$ cat src/rtl/freq_ratio_meter_pkg.sv
// Shared types and defaults for the frequency/ratio meter.
package freq_ratio_meter_pkg;

  typedef enum logic [1:0] {
    ST_IDLE    = 2'd0,
    ST_MEASURE = 2'd1,
    ST_STALL   = 2'd2
  } meter_state_e;

  localparam int DEF_CNT_W       = 8;
  localparam int DEF_LOCK_N      = 4;
  localparam int DEF_SYNC_STAGES = 2;

endpackage

$ cat src/rtl/freq_ratio_meter_sync_edge_detect.sv
// Synchroniser chain plus registered rising-edge detect; level and rise are
// both registered so they stay aligned with each other.
module sync_edge_detect #(
  parameter int STAGES = 2
) (
  input  logic clk,
  input  logic rst,
  input  logic d,
  output logic level,
  output logic rise
);

  logic [STAGES-1:0] sync_q;
  logic              s_prev;
  logic              rise_q;

  always_ff @(posedge clk) begin
    if (rst) begin
      sync_q <= '0;
      s_prev <= 1'b0;
      rise_q <= 1'b0;
    end else begin
      sync_q <= {sync_q[STAGES-2:0], d};
      s_prev <= sync_q[STAGES-1];
      rise_q <= sync_q[STAGES-1] & ~s_prev;
    end
  end

  // s_prev is the sample that produced rise_q, so it is the level for that cycle
  assign level = s_prev;
  assign rise  = rise_q;

endmodule

$ cat src/rtl/freq_ratio_meter.sv
// Measures period and high time of an asynchronous periodic signal in clk
// cycles, declares lock on repeated equal periods, flags a stalled signal.
module freq_ratio_meter
  import freq_ratio_meter_pkg::*;
#(
  parameter int CNT_W       = DEF_CNT_W,
  parameter int LOCK_N      = DEF_LOCK_N,
  parameter int SYNC_STAGES = DEF_SYNC_STAGES
) (
  input  logic             clk,
  input  logic             rst,
  input  logic             sig_in,
  input  logic             clear,
  output logic [CNT_W-1:0] period,
  output logic [CNT_W-1:0] high_time,
  output logic             meas_valid,
  output logic             locked,
  output logic             timeout
);

  localparam logic [CNT_W-1:0] CNT_MAX   = '1;
  localparam logic [CNT_W-1:0] CNT_LAST  = CNT_MAX - 1'b1;
  localparam logic [CNT_W-1:0] CNT_ONE   = CNT_W'(1);
  localparam int               MW        = $clog2(LOCK_N);
  localparam logic [MW-1:0]    MATCH_TOP = MW'(LOCK_N - 1);

  logic             srst;
  logic             lvl;
  logic             rise;

  meter_state_e     state_q, state_d;
  logic [CNT_W-1:0] cnt_q, cnt_d;
  logic [CNT_W-1:0] hcnt_q, hcnt_d;
  logic [MW-1:0]    match_q, match_d;
  logic [CNT_W-1:0] period_d, high_d;
  logic             mv_d, locked_d, timeout_d;

  assign srst = rst | clear;

  sync_edge_detect #(.STAGES(SYNC_STAGES)) u_sync (
    .clk   (clk),
    .rst   (srst),
    .d     (sig_in),
    .level (lvl),
    .rise  (rise)
  );

  always_ff @(posedge clk) begin
    if (srst) begin
      state_q    <= ST_IDLE;
      cnt_q      <= '0;
      hcnt_q     <= '0;
      match_q    <= '0;
      period     <= '0;
      high_time  <= '0;
      meas_valid <= 1'b0;
      locked     <= 1'b0;
      timeout    <= 1'b0;
    end else begin
      state_q    <= state_d;
      cnt_q      <= cnt_d;
      hcnt_q     <= hcnt_d;
      match_q    <= match_d;
      period     <= period_d;
      high_time  <= high_d;
      meas_valid <= mv_d;
      locked     <= locked_d;
      timeout    <= timeout_d;
    end
  end

  always_comb begin
    state_d   = state_q;
    cnt_d     = cnt_q;
    hcnt_d    = hcnt_q;
    match_d   = match_q;
    period_d  = period;
    high_d    = high_time;
    mv_d      = 1'b0;
    locked_d  = locked;
    timeout_d = timeout;

    unique case (state_q)
      ST_IDLE: begin
        if (rise) begin
          state_d = ST_MEASURE;
          cnt_d   = CNT_ONE;
          hcnt_d  = CNT_ONE;
        end else if (cnt_q >= CNT_LAST) begin
          state_d   = ST_STALL;
          cnt_d     = CNT_MAX;
          timeout_d = 1'b1;
          locked_d  = 1'b0;
          match_d   = '0;
        end else begin
          cnt_d = cnt_q + 1'b1;
        end
      end

      ST_MEASURE: begin
        if (rise) begin
          period_d = cnt_q;
          high_d   = hcnt_q;
          mv_d     = 1'b1;
          cnt_d    = CNT_ONE;
          hcnt_d   = CNT_ONE;
          // compare against the period still held from the previous measurement
          if (cnt_q == period) begin
            if (match_q != MATCH_TOP) match_d = match_q + 1'b1;
          end else begin
            match_d = '0;
          end
          locked_d = (match_d == MATCH_TOP);
        end else if (cnt_q >= CNT_LAST) begin
          state_d   = ST_STALL;
          cnt_d     = CNT_MAX;
          timeout_d = 1'b1;
          locked_d  = 1'b0;
          match_d   = '0;
        end else begin
          cnt_d  = cnt_q + 1'b1;
          hcnt_d = hcnt_q + CNT_W'(lvl);
        end
      end

      ST_STALL: begin
        if (rise) begin
          state_d   = ST_MEASURE;
          cnt_d     = CNT_ONE;
          hcnt_d    = CNT_ONE;
          timeout_d = 1'b0;
        end
      end

      default: state_d = ST_IDLE;
    endcase
  end

endmodule
$ cat config.mk
export PLATFORM = asap7
export DESIGN_NAME = freq_ratio_meter
export DESIGN_NICKNAME = d
export VERILOG_FILES = /design/src/rtl/freq_ratio_meter_pkg.sv /design/src/rtl/freq_ratio_meter_sync_edge_detect.sv /design/src/rtl/freq_ratio_meter.sv
export SDC_FILE = /design/constraint.sdc
export NUM_CORES = 1
export LEC_CHECK = 0
export BUFFER_PORTS_ARGS = -buffer_cell BUFx2_ASAP7_75t_R
export CORE_MARGIN = 3
export CORE_UTILIZATION = 42
export CORNER = WC
export DETAILED_ROUTE_END_ITERATION = 8
export MAX_ROUTING_LAYER = M5
export PLACE_DENSITY = 0.65
export SYNTH_ARGS = -nofsm -noshare
export SYNTH_HDL_FRONTEND = slang
export SYNTH_SLANG_ARGS = --single-unit
$ cat constraint.sdc
# times in ps, capacitances in fF
create_clock -name clk -period 355 [get_ports clk]
set_input_delay 17.75 -clock clk [delete_from_list [all_inputs] [get_ports clk]]
set_output_delay 17.75 -clock clk [all_outputs]
set_load 2 [all_outputs]
**Yosys cells after proc, flatten, opt, wreduce, memory -nomap -nowiden**

Index checks and enable logic that the tools add are counted.

- Add/subtract/negate cells: 3
- $lt $le $gt $ge: 1
- Equality and inequality tests: 12
- Muxes and demuxes: 29
- Bitwise operators: 4
- Reductions and logical operators: 13

Operator list:

| kind | count |
|---|---|
| 2-to-1 mux 8 bit | 5 |
| one-hot mux 8 bit (2 select lines) | 2 |
| 2-to-1 mux 2 bit | 11 |
| adder 8 x 1 -> 8 bit | 1 |
| adder 8 x 1 -> 8 bit (second input constant) | 1 |
| equality test 8 bit | 1 |
| >= comparator 8 bit (second input constant) | 1 |
| inequality test 2 bit (second input constant) | 4 |
| AND reduction 2 bit | 4 |
| 2-to-1 mux 1 bit | 7 |
| inequality test 2 x 1 -> 1 bit (second input constant) | 3 |
| one-hot mux 2 bit (3 select lines) | 1 |
| nonzero test 2 bit | 3 |
| OR reduction 2 bit | 3 |
| equality test 2 bit (second input constant) | 2 |
| one-hot mux 1 bit (2 select lines) | 2 |
| one-hot mux 2 bit (2 select lines) | 1 |
| AND reduction 4 bit | 1 |
| inequality test 3 x 2 -> 1 bit (second input constant) | 1 |
| AND reduction 3 bit | 1 |
| adder 2 x 1 -> 2 bit (second input constant) | 1 |
| equality test 2 x 1 -> 1 bit (second input constant) | 1 |
| zero test 2 bit | 1 |
| NOT 1 bit | 2 |
| other kinds (2) | 2 |

- Flip-flop bits (word level): 43
- Bits of input ports: 4
- Output and inout bits: 19
- Word-level logic and storage cells: 74

**Depth between registers and ports, before layout**

Gate-level depths: netlist (run 1).

- Depth in word-level cells: 8
- Depth in mapped cells: 8
- Gate-level depth less buffers: 5

**By module**

From an unflattened synthesis (run 1), not the netlist that was laid out.

- Cell total of the unflattened synthesis: 244
- Area total of the unflattened synthesis: 30.982 µm²

By module, submodules not included:

| module | instances | cells an instance | area each (µm²) | sequential area each (µm²) |
|---|---|---|---|---|
| freq_ratio_meter | 1 | 233 | 29.218 | 11.372 |
| sync_edge_detect | 1 | 11 | 1.764 | 1.166 |

**Worst setup path before layout (run 1)**

Ideal clock, no wire load.

- Path kind: reg2reg
- Start: reg cnt_q[3]
- End: reg hcnt_q[4]
- Library setup time: 27.3 ps
- Data arrival time: 363.5 ps
- Required time: 327.7 ps
- Setup slack: -35.9 ps
- Stages on the path, launching flop included: 9
- Path buffers: 3
- Clock period less this slack: 390.9 ps
- Cell sequence: DFFHQNx1 > BUFx6f > OR4x2 > OAI21x1 > AO22x1 > BUFx6f > AO21x1 > AO32x1 > BUFx3

- Cells in the longest elaborated chain, start to end: 3

Ends and longest elaborated chain:

| item | line | text |
|---|---|---|
| start: declaration | freq_ratio_meter.sv:32 | `logic [CNT_W-1:0] cnt_q, cnt_d;` |
| start signal: assignment | freq_ratio_meter.sv:61 | `cnt_q <= cnt_d;` |
| >= comparator 8 bit | freq_ratio_meter.sv:114 | `end else if (cnt_q >= CNT_LAST) begin` |
| inequality test 3 x 2 -> 1 bit (no source line) | n/a |  |
| AND reduction 3 bit (no source line) | n/a |  |
| end signal: assignment | freq_ratio_meter.sv:62 | `hcnt_q <= hcnt_d;` |
| end: declaration | freq_ratio_meter.sv:33 | `logic [CNT_W-1:0] hcnt_q, hcnt_d;` |

No other way between the ends.
A chain may end at the register's enable or synchronous reset.

**Worst setup path in the final report (run 1)**

- Start: reg cnt_q[4]
- End: reg match_q[0]

- Cells in the longest elaborated chain, start to end: 6
- Elaborated cells between the ends (all ways): 9
- Those cells by class: 1 x order compare; 1 x eq/ne; 7 x mux

Ends and longest elaborated chain:

| item | line | text |
|---|---|---|
| branches (longest 5 deep; another with >= comparator 8 bit) | n/a |  |
| one-hot mux 2 bit (2 select lines) (*) | freq_ratio_meter.sv:83 | `unique case (state_q)` |
| end signal: assignment | freq_ratio_meter.sv:63 | `match_q <= match_d;` |
| end: declaration | freq_ratio_meter.sv:34 | `logic [MW-1:0] match_q, match_d;` |

Mark *: on every way between the ends. The select of a mux whose other input is x is not followed.

==> run_results.csv, run 1 <==
group,metric,value,unit
status,status,"finished with violations",
status,violations,"setup timing",
critical_path,required,416,ps
synth,synthDistinctLibCells,29,
clock_network,cts.reportedPaths.clkPinSlew,64,ps
timing,fmax,2590,MHz
global_route,grt_max_degree,20,
clock_network,numCtsBuffers,5,
finish,nNetsFinal,310,
power,leakagePower,0.5734,uW
finish,antenna_cells,0,
finish,seq_area,12.54,sq um
clock_network,cts.sinks,43,
timing,finalCritPeriodShare,1.088,
timing,rsz0062_at_grt,"true",
clock_network,insertion_delay,83,ps
die,design.die.area,218.1,sq um
clock_network,clock_path_buffers,2,
finish,fillers,379,
timing,skew,10.08,ps
finish,multi_input_area,15.98,sq um
worst_hold_path,hold_path_depth,4,
die,io_pins,23,
placed_design,place_congestion,0.5983,
timing,setup_violations,12,
clock_network,ctsHtreeMaxLevel,2,
synth,synth_fp_nets,267,
detailed_routing,ant_nets,0,
finish,final_common_cell,"BUFx2",
die,die_x,14.77,microns
power,power_density,5127,nW/um^2
timing,worstMarginPinSlew,108.6,ps
timing,period_needed,386.1,ps
placed_design,dpl.hpwl,445.1,microns
synth,ys_seq_elements,43,
timing,slew_violations,0,
finish,final_layout_size_suffix_gt1_frac,0.4658,
die,coreArea,72.77,sq um
critical_path,start_kind,"flip-flop",
job,max-cap-violations,0,
global_route,grt_first_pass_wirelength,980,microns
detailed_routing,totalWireLength,607,microns
critical_path,end_kind,"flip-flop",
synth,ys.flop_type,"DFFHQNx1",
finish,final_cell_mix,"59 x BUFx2, 43 x DFFHQNx1, 35 x INVx1",
synth,synth_warnings,1,
die,die_h,14.77,microns
detailed_routing,initialDrtViolationCount,36,
power,p_total,194.9,uW
critical_path,path_class,"reg2reg",
global_route,grt_pass1_vias,2007,
global_route,overflow,0,
worst_hold_path,hold_class,"in2reg",
synth,netlist_area,32.30,sq um
timing,fin_ws,-31.12,ps
clock_network,cts_tree,"built",
timing,finalHoldViolations,0,
synth,async_flop_share,0,
detailed_routing,routedWlPerCell,1.645,microns
power,vdd_ir_drop_max,1718,uV
worst_hold_path,hp-start,"sig_in",
detailed_routing,detail_route.vias_per_cell,6.011,
detailed_routing,drt-pass1-iter-count,4,
global_route,track_usage,0.04530,
critical_path,reg2reg_depth,5,
critical_path,cp_max_fo,5,
critical_path,r2r_start,"cnt_q[4]$_SDFFE_PP0P_",
placed_design,port_buffers,22,
finish,syn_to_final_growth,17.74,%
synth,avgSynthCellArea,0.1228,sq um
critical_path,worstPathArrival,447,ps
detailed_routing,drc_errors,0,
timing,hold-worst-slack,9.094,ps
die,rows,31,
finish,final_util,0.5225,
synth,synth_seq_area_share,0.3883,
timing,relSlewSlack,0.6607,
clock_network,cts_root_buffer,"BUFx2",
synth,netlist_instances,263,
detailed_routing,vias,2218,
critical_path,startpoint,"cnt_q[4]$_SDFFE_PP0P_",
die,initial_core_util,0.4438,
==> synthesized netlist by cell type, types with 2 or more instances <==
cell / instances / area share
BUFx6f: 3 / 0.014
OA211x2: 19 / 0.069
AND3x1: 10 / 0.027
AO32x1: 2 / 0.0072
OAI21x1: 8 / 0.029
AO21x1: 11 / 0.030
OR5x1: 3 / 0.011
DFFHQNx1: 43 / 0.39
BUFx2: 25 / 0.056
NAND2x1: 21 / 0.057
OR4x2: 2 / 0.0072
OA21x2: 13 / 0.041
NOR2x1: 8 / 0.022
OR4x1: 2 / 0.0063
BUFx3: 3 / 0.0081
INVx1: 37 / 0.050
AND2x2: 14 / 0.038
AOI21x1: 4 / 0.014
XOR2x2: 8 / 0.040
OR3x1: 15 / 0.041
OR2x2: 4 / 0.011
==> metal layers <==
layer / wire length (microns) / vias up / GRT usage
M7: 0 / - / -
M6: 0 / 0 / -
M5: 12 / 0 / 0.006688
M4: 57 / 14 / 0.01536
M3: 264 / 93 / 0.06382
M2: 272 / 1165 / 0.08328
M1: - / 946 / -
==> area by class of cell <==
| cell class | count | share of cell area |
|---|---|---|
| clock buffer | 6 | 0.02109 |
| clock inverter | 2 | 0.003834 |
| inverter | 37 | 0.04333 |
| multi-input combinational | 153 | 0.4202 |
| sequential | 43 | 0.3298 |
| tap | 62 | 0.04755 |
| timing repair buffer | 66 | 0.1342 |
==> power by group <==
group | switching [uW] | total, uW | internal [uW]
Combinational | 3.84 | 7.82 | 3.53
Sequential | 0.329 | 113 | 113
Clock | 38.6 | 74.1 | 35.5
Total | 42.8 | 195 | 152
==> cell families after synthesis <==
family	Yosys count	share of synthesized area
DFF	43	0.3883
xor gates and xnor gates	8	0.03973
AOI/OAI and AO/OA	60	0.2059
buffers and inverters	68	0.1282
and+or+nand+nor	84	0.2379
==> per-stage QoR <==
stage                     setup slack, ps  TNS, ps  std cells  cell area (sq um)
after floorplan                    -30.85   -205.2        263              32.38
after global routing               -41.36   -305.0        369              38.02
after global placement             -17.41   -80.13        350              35.90
after CTS                          -32.61   -187.7        367              37.72
final                              -31.12   -165.8        369              38.02
after detailed placement           -20.18   -109.4        350              35.90
==> flip-flops by register name, indices dropped and copies added, names as in the netlist <==
register,cells
cnt_q,8
hcnt_q,8
high_time,8
period,8
match_q,2
state_q,2
u_sync.sync_q,2
locked,1
meas_valid,1
timeout,1
u_sync.level,1
u_sync.rise,1
==> final timing paths <==
path	end	slack, ps
worst min-delay path	u_sync.sync_q[0]$_SDFF_PP0_	9
worst max-delay path	match_q[0]$_SDFFE_PP0P_	-31
worst max register to register	match_q[0]$_SDFFE_PP0P_	-31
worst min register to register	u_sync.sync_q[1]$_SDFF_PP0_	71
==> repair_timing <==
action / 4_1_cts / 5_1_grt
gates cloned: 1 / 0
pin swaps: 8 / 8
hold endpoints to repair: 9 / 0
endpoints found under the setup margin: 16 / 21
gates resized for setup: 4 / 5
hold buffers: 6 / 0
setup buffers: 2 / 3
==> worst max-delay path, stage by stage (launching register included) <==
cell and delay (ps):
DFFHQNx1 112, XOR2x2 50, OR4x1 57, OR5x1 74, OR3x1 52, AOI21x1 18
Note: power is estimated with default switching activity, not from simulation.
==> run 2, diff against run 1 <==
--- a/config.mk
+++ b/config.mk
@@ -6,12 +6,12 @@
 export NUM_CORES = 1
 export LEC_CHECK = 0
 export BUFFER_PORTS_ARGS = -buffer_cell BUFx2_ASAP7_75t_R
-export CORE_MARGIN = 3
 export CORE_UTILIZATION = 42
 export CORNER = WC
 export DETAILED_ROUTE_END_ITERATION = 8
+export GPL_ROUTABILITY_DRIVEN = 0
 export MAX_ROUTING_LAYER = M5
-export PLACE_DENSITY = 0.65
+export PLACE_DENSITY = 0.63
 export SYNTH_ARGS = -nofsm -noshare
 export SYNTH_HDL_FRONTEND = slang
 export SYNTH_SLANG_ARGS = --single-unit
==> constraint.sdc (replaced) <==
# times in ps, capacitances in fF
create_clock -name clk -period 410 [get_ports clk]
set_input_delay 20.5 -clock clk [delete_from_list [all_inputs] [get_ports clk]]
set_output_delay 20.5 -clock clk [all_outputs]
set_load 2 [all_outputs]
==> run 2 against run 1 <==
Compared with the run above: the run now ends clean; critical path depth up 1; sequential cell count stayed put; cell area decreased by 5.2%; clock skew decreased by 1.4 ps; sequential power decreased by 13%; worst setup slack better by 41 ps; worst hold slack better by 6.7 ps; critical path type unchanged; critical endpoint is now cnt_q[7]$_SDFFE_PP0P_; largest power group unchanged.
==> run_results.csv, run 2 (synthesis gave the netlist of run 1 again) <==
group,metric,value,unit
status,status,"completed",
die,coreArea,75.12,sq um
finish,nNetsFinal,292,
timing,fmax,2500,MHz
critical_path,path_class,"reg2reg",
clock_network,ctsHtreeMaxLevel,2,
die,rows,32,
clock_network,cts.reportedPaths.clkPinSlew,60,ps
critical_path,required,477,ps
critical_path,worstPathArrival,467,ps
critical_path,reg2reg_depth,6,
critical_path,rrSetupSlack,10,ps
global_route,track_usage,0.08039,
clock_network,clock_path_buffers,2,
placed_design,placed_area,34.66,sq um
global_route,grt_first_pass_wirelength,905,microns
clock_network,cts_root_buffer,"BUFx2",
die,initial_core_util,0.4299,
critical_path,max_stage_delay,107,ps
clock_network,cts_tree,"built",
clock_network,cts.sinks,43,
power,leakagePower,0.5200,uW
critical_path,cp_max_fo,4,
worst_hold_path,hp-start,"sig_in",
detailed_routing,routedWlPerCell,1.535,microns
timing,rsz0062_at_grt,"false",
die,design.die.area,116.0,sq um
timing,finalHoldViolations,0,
power,vdd_ir_drop_max,1251,uV
timing,worstMarginPinSlew,122.8,ps
finish,final_cell_mix,"53 x BUFx2, 43 x DFFHQNx1, 37 x INVx1",
finish,final_layout_size_suffix_gt1_frac,0.4221,
finish,multi_input_area,15.63,sq um
placed_design,port_buffers,22,
critical_path,start_kind,"flip-flop",
critical_path,crit_slowest_cell,"DFFHQNx1",
detailed_routing,drc_errors,0,
die,io_pins,23,
clock_network,numCtsBuffers,5,
job,max-cap-violations,0,
finish,instances_no_fill,353,
timing,relSlewSlack,0.6162,
critical_path,crit_family,"simple AND/OR/NAND/NOR gates",
timing,setup_violations,0,
finish,final_common_cell,"BUFx2",
worst_hold_path,hold_path_end,"u_sync.sync_q[0]$_SDFF_PP0_",
finish,fillers,421,
detailed_routing,ant_nets,0,
die,die_h,10.77,microns
finish,seq_area,12.54,sq um
finish,syn_to_final_growth,11.60,%
finish,final_cell_area,36.04,sq um
placed_design,dpl.hpwl,397,microns
detailed_routing,detail_route.vias_per_cell,6.082,
global_route,grt_max_degree,19,
finish,antenna_cells,0,
timing,skew,8.723,ps
power,p_total,156.1,uW
clock_network,insertion_delay,80,ps
power,power_density,4330,nW/um^2
critical_path,end_kind,"flip-flop",
global_route,overflow,0,
worst_hold_path,hold_path_depth,4,
die,die_x,10.77,microns
critical_path,r2r_end,"cnt_q[7]$_SDFFE_PP0P_",
timing,slew_violations,0,
critical_path,r2r_start,"cnt_q[2]$_SDFFE_PP0P_",
timing,finalCritPeriodShare,0.9756,
detailed_routing,vias,2147,
critical_path,cp_num_buf_inv,2,
critical_path,cp_cell_sequence,"BUFx2, OR5x1, OR2x2, OR3x1, AO221x1, INVx1",
critical_path,cp.depth,6,
detailed_routing,drt-pass1-iter-count,4,
timing,period_needed,400.0,ps
worst_hold_path,hold_class,"in2reg",
detailed_routing,totalWireLength,542,microns
placed_design,placed_cells_incl_taps,336,
global_route,grt_pass1_vias,1967,
detailed_routing,initialDrtViolationCount,97,
timing,setup_tns,0,ps
[run 2: cell types whose count changed in the layout (fill, tap and decap cells not counted), sizes merged]
cell  delta
AO22     -1
BUF     -15
INV      -2
[run 2: final cells by class]
type	instances	share of cell area
inverters	37	0.04490
clock buffers	8	0.01982
well taps	64	0.05178
flip-flops and latches	43	0.3479
repair buffers	49	0.1019
multi-input cells	152	0.4337
[run 2: how the worst max path moves through the flow]
stage	start	to	slack (ps)
6_report	cnt_q[2]$_SDFFE_PP0P_	cnt_q[7]$_SDFFE_PP0P_	10
5_1_grt	cnt_q[2]$_SDFFE_PP0P_	cnt_q[7]$_SDFFE_PP0P_	3
4_1_cts	cnt_q[5]$_SDFFE_PP0P_	hcnt_q[1]$_SDFFE_PP0P_	4
3_5_place_dp	cnt_q[4]$_SDFFE_PP0P_	hcnt_q[1]$_SDFFE_PP0P_	6
3_3_place_gp	cnt_q[4]$_SDFFE_PP0P_	hcnt_q[1]$_SDFFE_PP0P_	11
2_1_floorplan	cnt_q[3]$_SDFFE_PP0P_	hcnt_q[4]$_SDFFE_PP0P_	19
[run 2: timing repair]
item	4_1_cts	5_1_grt
hold buffers	5	0
endpoints found under the hold margin	4	0
endpoints found under the setup margin	2	2
resized for setup	0	1
setup buffers	4	0
[run 2: per-layer routing]
layer / part of all wire / vias up / track usage / wire, microns
M5: 0.030 / 0 / 0.02050 / 16
M6: 0 / 0 / - / 0
M3: 0.43 / 74 / 0.1100 / 235
M1: - / 907 / - / -
M2: 0.48 / 1151 / 0.1529 / 260
M4: 0.054 / 15 / 0.01973 / 29
M7: 0 / - / - / 0
[run 2: metrics by stage]
step	hold slack, ps	utilization	setup slack [ps]
global route	8.891	0.4798	2.980
detailed placement	57.85	0.4614	5.889
floorplan	31.46	-	19.15
CTS	13.09	0.4796	3.750
global placement	57.69	0.4614	10.67
finish	15.79	0.4798	9.994
[run 2: worst min-delay path, cell delays in order]
cell and delay (ps):
BUFx2 23, BUFx2 26, BUFx2 26, AND2x2 28
[run 2: power by group]
part           total (uW)  leakage, uW  switching (uW)  internal, uW
logic                6.23        0.401            3.14          2.69
registers            97.8        0.108           0.326          97.4
clock network        52.0       0.0108            30.5          21.5
total                 156        0.520            34.0           122
==> run 3, diff against run 2 <==
==> constraint.sdc (replaced) <==
# times in ps, capacitances in fF
create_clock -name clk -period 420 [get_ports clk]
set_input_delay 21 -clock clk [delete_from_list [all_inputs] [get_ports clk]]
set_output_delay 21 -clock clk [all_outputs]
set_load 2 [all_outputs]
==> run 3 against run 2 <==
Compared with the run above: global-route usage decreased by 0.62 points; non-clock buffer count fell by 4; maximum frequency is 2.3% lower; sequential power decreased by 2.5%; register-to-register slack about the same; worst setup slack improved by 0.63 ps; critical path depth shrank 1; via count down 2.7%; combinational power fell by 4.8%; core utilization fell by 0.87 points; clock skew is 0.93 ps lower; worst hold slack gained 1.3 ps.
==> run_results.csv, run 3 (synthesis gave the netlist of run 1 again) <==
group,metric,value,unit
timing,rsz0062_at_grt,"false",
power,vdd_ir_drop_max,1291,uV
detailed_routing,routedWlPerCell,1.499,microns
finish,antenna_cells,0,
global_route,grt_max_degree,19,
clock_network,clock_path_buffers,2,
detailed_routing,maxUsedRoutingLayer,"M5",
timing,finalHoldViolations,0,
critical_path,start_kind,"flip-flop",
detailed_routing,routed-wl-m3,223,microns
detailed_routing,vias,2088,
die,die_h,10.77,microns
power,power_density,3978,nW/um^2
detailed_routing,initialDrtViolationCount,133,
timing,hold-worst-slack,17.13,ps
detailed_routing,detail_route.vias_per_cell,6.017,
clock_network,cts.sinks,43,
die,rows,32,
timing,finalCritPeriodShare,0.9747,
global_route,overflow,0,
finish,final_layout_size_suffix_gt1_frac,0.4064,
critical_path,rrSetupSlack,11,ps
clock_network,cts_tree,"built",
worst_hold_path,hold_path_end,"u_sync.sync_q[0]$_SDFF_PP0_",
timing,relSlewSlack,0.6140,
global_route,grt_pass1_vias,1913,
clock_network,numCtsBuffers,5,
detailed_routing,drt-pass1-iter-count,3,
global_route,track_usage,0.07414,
timing,setup_violations,0,
placed_design,placed_area,34.66,sq um
finish,final_cell_mix,"49 x BUFx2, 43 x DFFHQNx1, 37 x INVx1",
placed_design,port_buffers,22,
clock_network,insertion_delay,79,ps
worst_hold_path,hold_path_depth,4,
status,status,"completed",
critical_path,worstPathArrival,469,ps
finish,syn_to_final_growth,9.570,%
die,io_pins,23,
detailed_routing,dr_wl_m4,35,microns
global_route,grt_first_pass_wirelength,841,microns
die,initial_core_util,0.4299,
timing,fin_ws,10.62,ps
die,die_x,10.77,microns
placed_design,dpl_worst_slack,20.14,ps
detailed_routing,wl_m2,246,microns
power,leakagePower,0.5050,uW
finish,final_common_cell,"BUFx2",
critical_path,end_kind,"flip-flop",
placed_design,dpl.hpwl,392.4,microns
timing,skew,7.793,ps
detailed_routing,drc_errors,0,
job,max-cap-violations,0,
clock_network,cts_root_buffer,"BUFx2",
critical_path,cp_max_fo,9,
finish,nNetsFinal,288,
clock_network,ctsHtreeMaxLevel,2,
timing,worstMarginPinSlew,123.5,ps
timing,fmax,2443,MHz
timing,setup_tns,0,ps
finish,final_cell_area,35.39,sq um
critical_path,reg2reg_depth,5,
worst_hold_path,hp-start,"sig_in",
finish,fillers,385,
critical_path,r2r_start,"cnt_q[2]$_SDFFE_PP0P_",
timing,period_needed,409.4,ps
die,design.die.area,116.0,sq um
detailed_routing,totalWireLength,520,microns
critical_path,r2r_end,"hcnt_q[1]$_SDFFE_PP0P_",
clock_network,cts.reportedPaths.clkPinSlew,56,ps
worst_hold_path,hold_class,"in2reg",
critical_path,required,479,ps
detailed_routing,ant_nets,0,
die,coreArea,75.12,sq um
critical_path,path_class,"reg2reg",
timing,slew_violations,0,
## run 3: cell count changes in the layout (fill, tap and decap cells not counted)
cell / before / now
BUFx2: 53 / 49
AO22x1: 0 / 1
BUFx10: 1 / 0
BUFx6f: 1 / 0
AO22x2: 1 / 0
## run 3: worst max-delay path by stage
stage	startpoint	to	slack, ps	depth (start not counted)
finish	cnt_q[2]$_SDFFE_PP0P_	hcnt_q[1]$_SDFFE_PP0P_	11	5
global route	cnt_q[2]$_SDFFE_PP0P_	hcnt_q[1]$_SDFFE_PP0P_	1	5
CTS	cnt_q[2]$_SDFFE_PP0P_	hcnt_q[1]$_SDFFE_PP0P_	11	5
detailed placement	cnt_q[2]$_SDFFE_PP0P_	hcnt_q[1]$_SDFFE_PP0P_	20	5
global placement	cnt_q[2]$_SDFFE_PP0P_	hcnt_q[1]$_SDFFE_PP0P_	25	5
floorplan	cnt_q[3]$_SDFFE_PP0P_	hcnt_q[4]$_SDFFE_PP0P_	29	8
## run 3: worst max-delay path, cell delays in order (launching register included)
cell and delay (ps):
DFFHQNx1 113, OR4x2 89, OAI21x1 23, AO22x1 76, AO32x1 59, AND2x2 30
## run 3: where the power goes
part / leakage, uW / total [uW] / internal (uW) / switching [uW]
sequential: 0.108 / 95.4 / 95.0 / 0.308
combinational: 0.391 / 5.93 / 2.52 / 3.02
clock: 0.00566 / 39.4 / 11.4 / 28.0
## run 3: metal layers
| layer | GRT usage | vias to the layer above |
|---|---|---|
| M3 | 0.1026 | 66 |
| M1 | - | 897 |
| M6 | - | 0 |
| M2 | 0.1435 | 1108 |
| M5 | 0.01565 | 0 |
| M4 | 0.01722 | 17 |
| M7 | - | - |
## run 3: timing repair
| action | in CTS | in global routing |
|---|---|---|
| resized for setup | 0 | 0 |
| setup buffers | 0 | 0 |
| endpoints found under the setup margin | 0 | 0 |
| hold buffers | 3 | 1 |
| hold endpoints to repair | 2 | 2 |
## run 3: stage by stage
stage	power, uW	util	instances
final	140.8	0.4711	347
after global routing	144.9	0.4711	347
after CTS	141.7	0.4701	346
after detailed placement	105.1	0.4614	337
after global placement	105.1	0.4614	337
after floorplan	104.2	-	263
## run 3: layout make-up
| cell class | count | area [sq um] | share of cell area |
|---|---|---|---|
| clock buffers | 6 | 0.4374 | 0.01236 |
| inverters | 37 | 1.618 | 0.04574 |
| multi-input cells | 152 | 15.62 | 0.4413 |
| flip-flops and latches | 43 | 12.54 | 0.3543 |
| well taps | 64 | 1.866 | 0.05274 |
| repair buffers | 45 | 3.310 | 0.09353 |
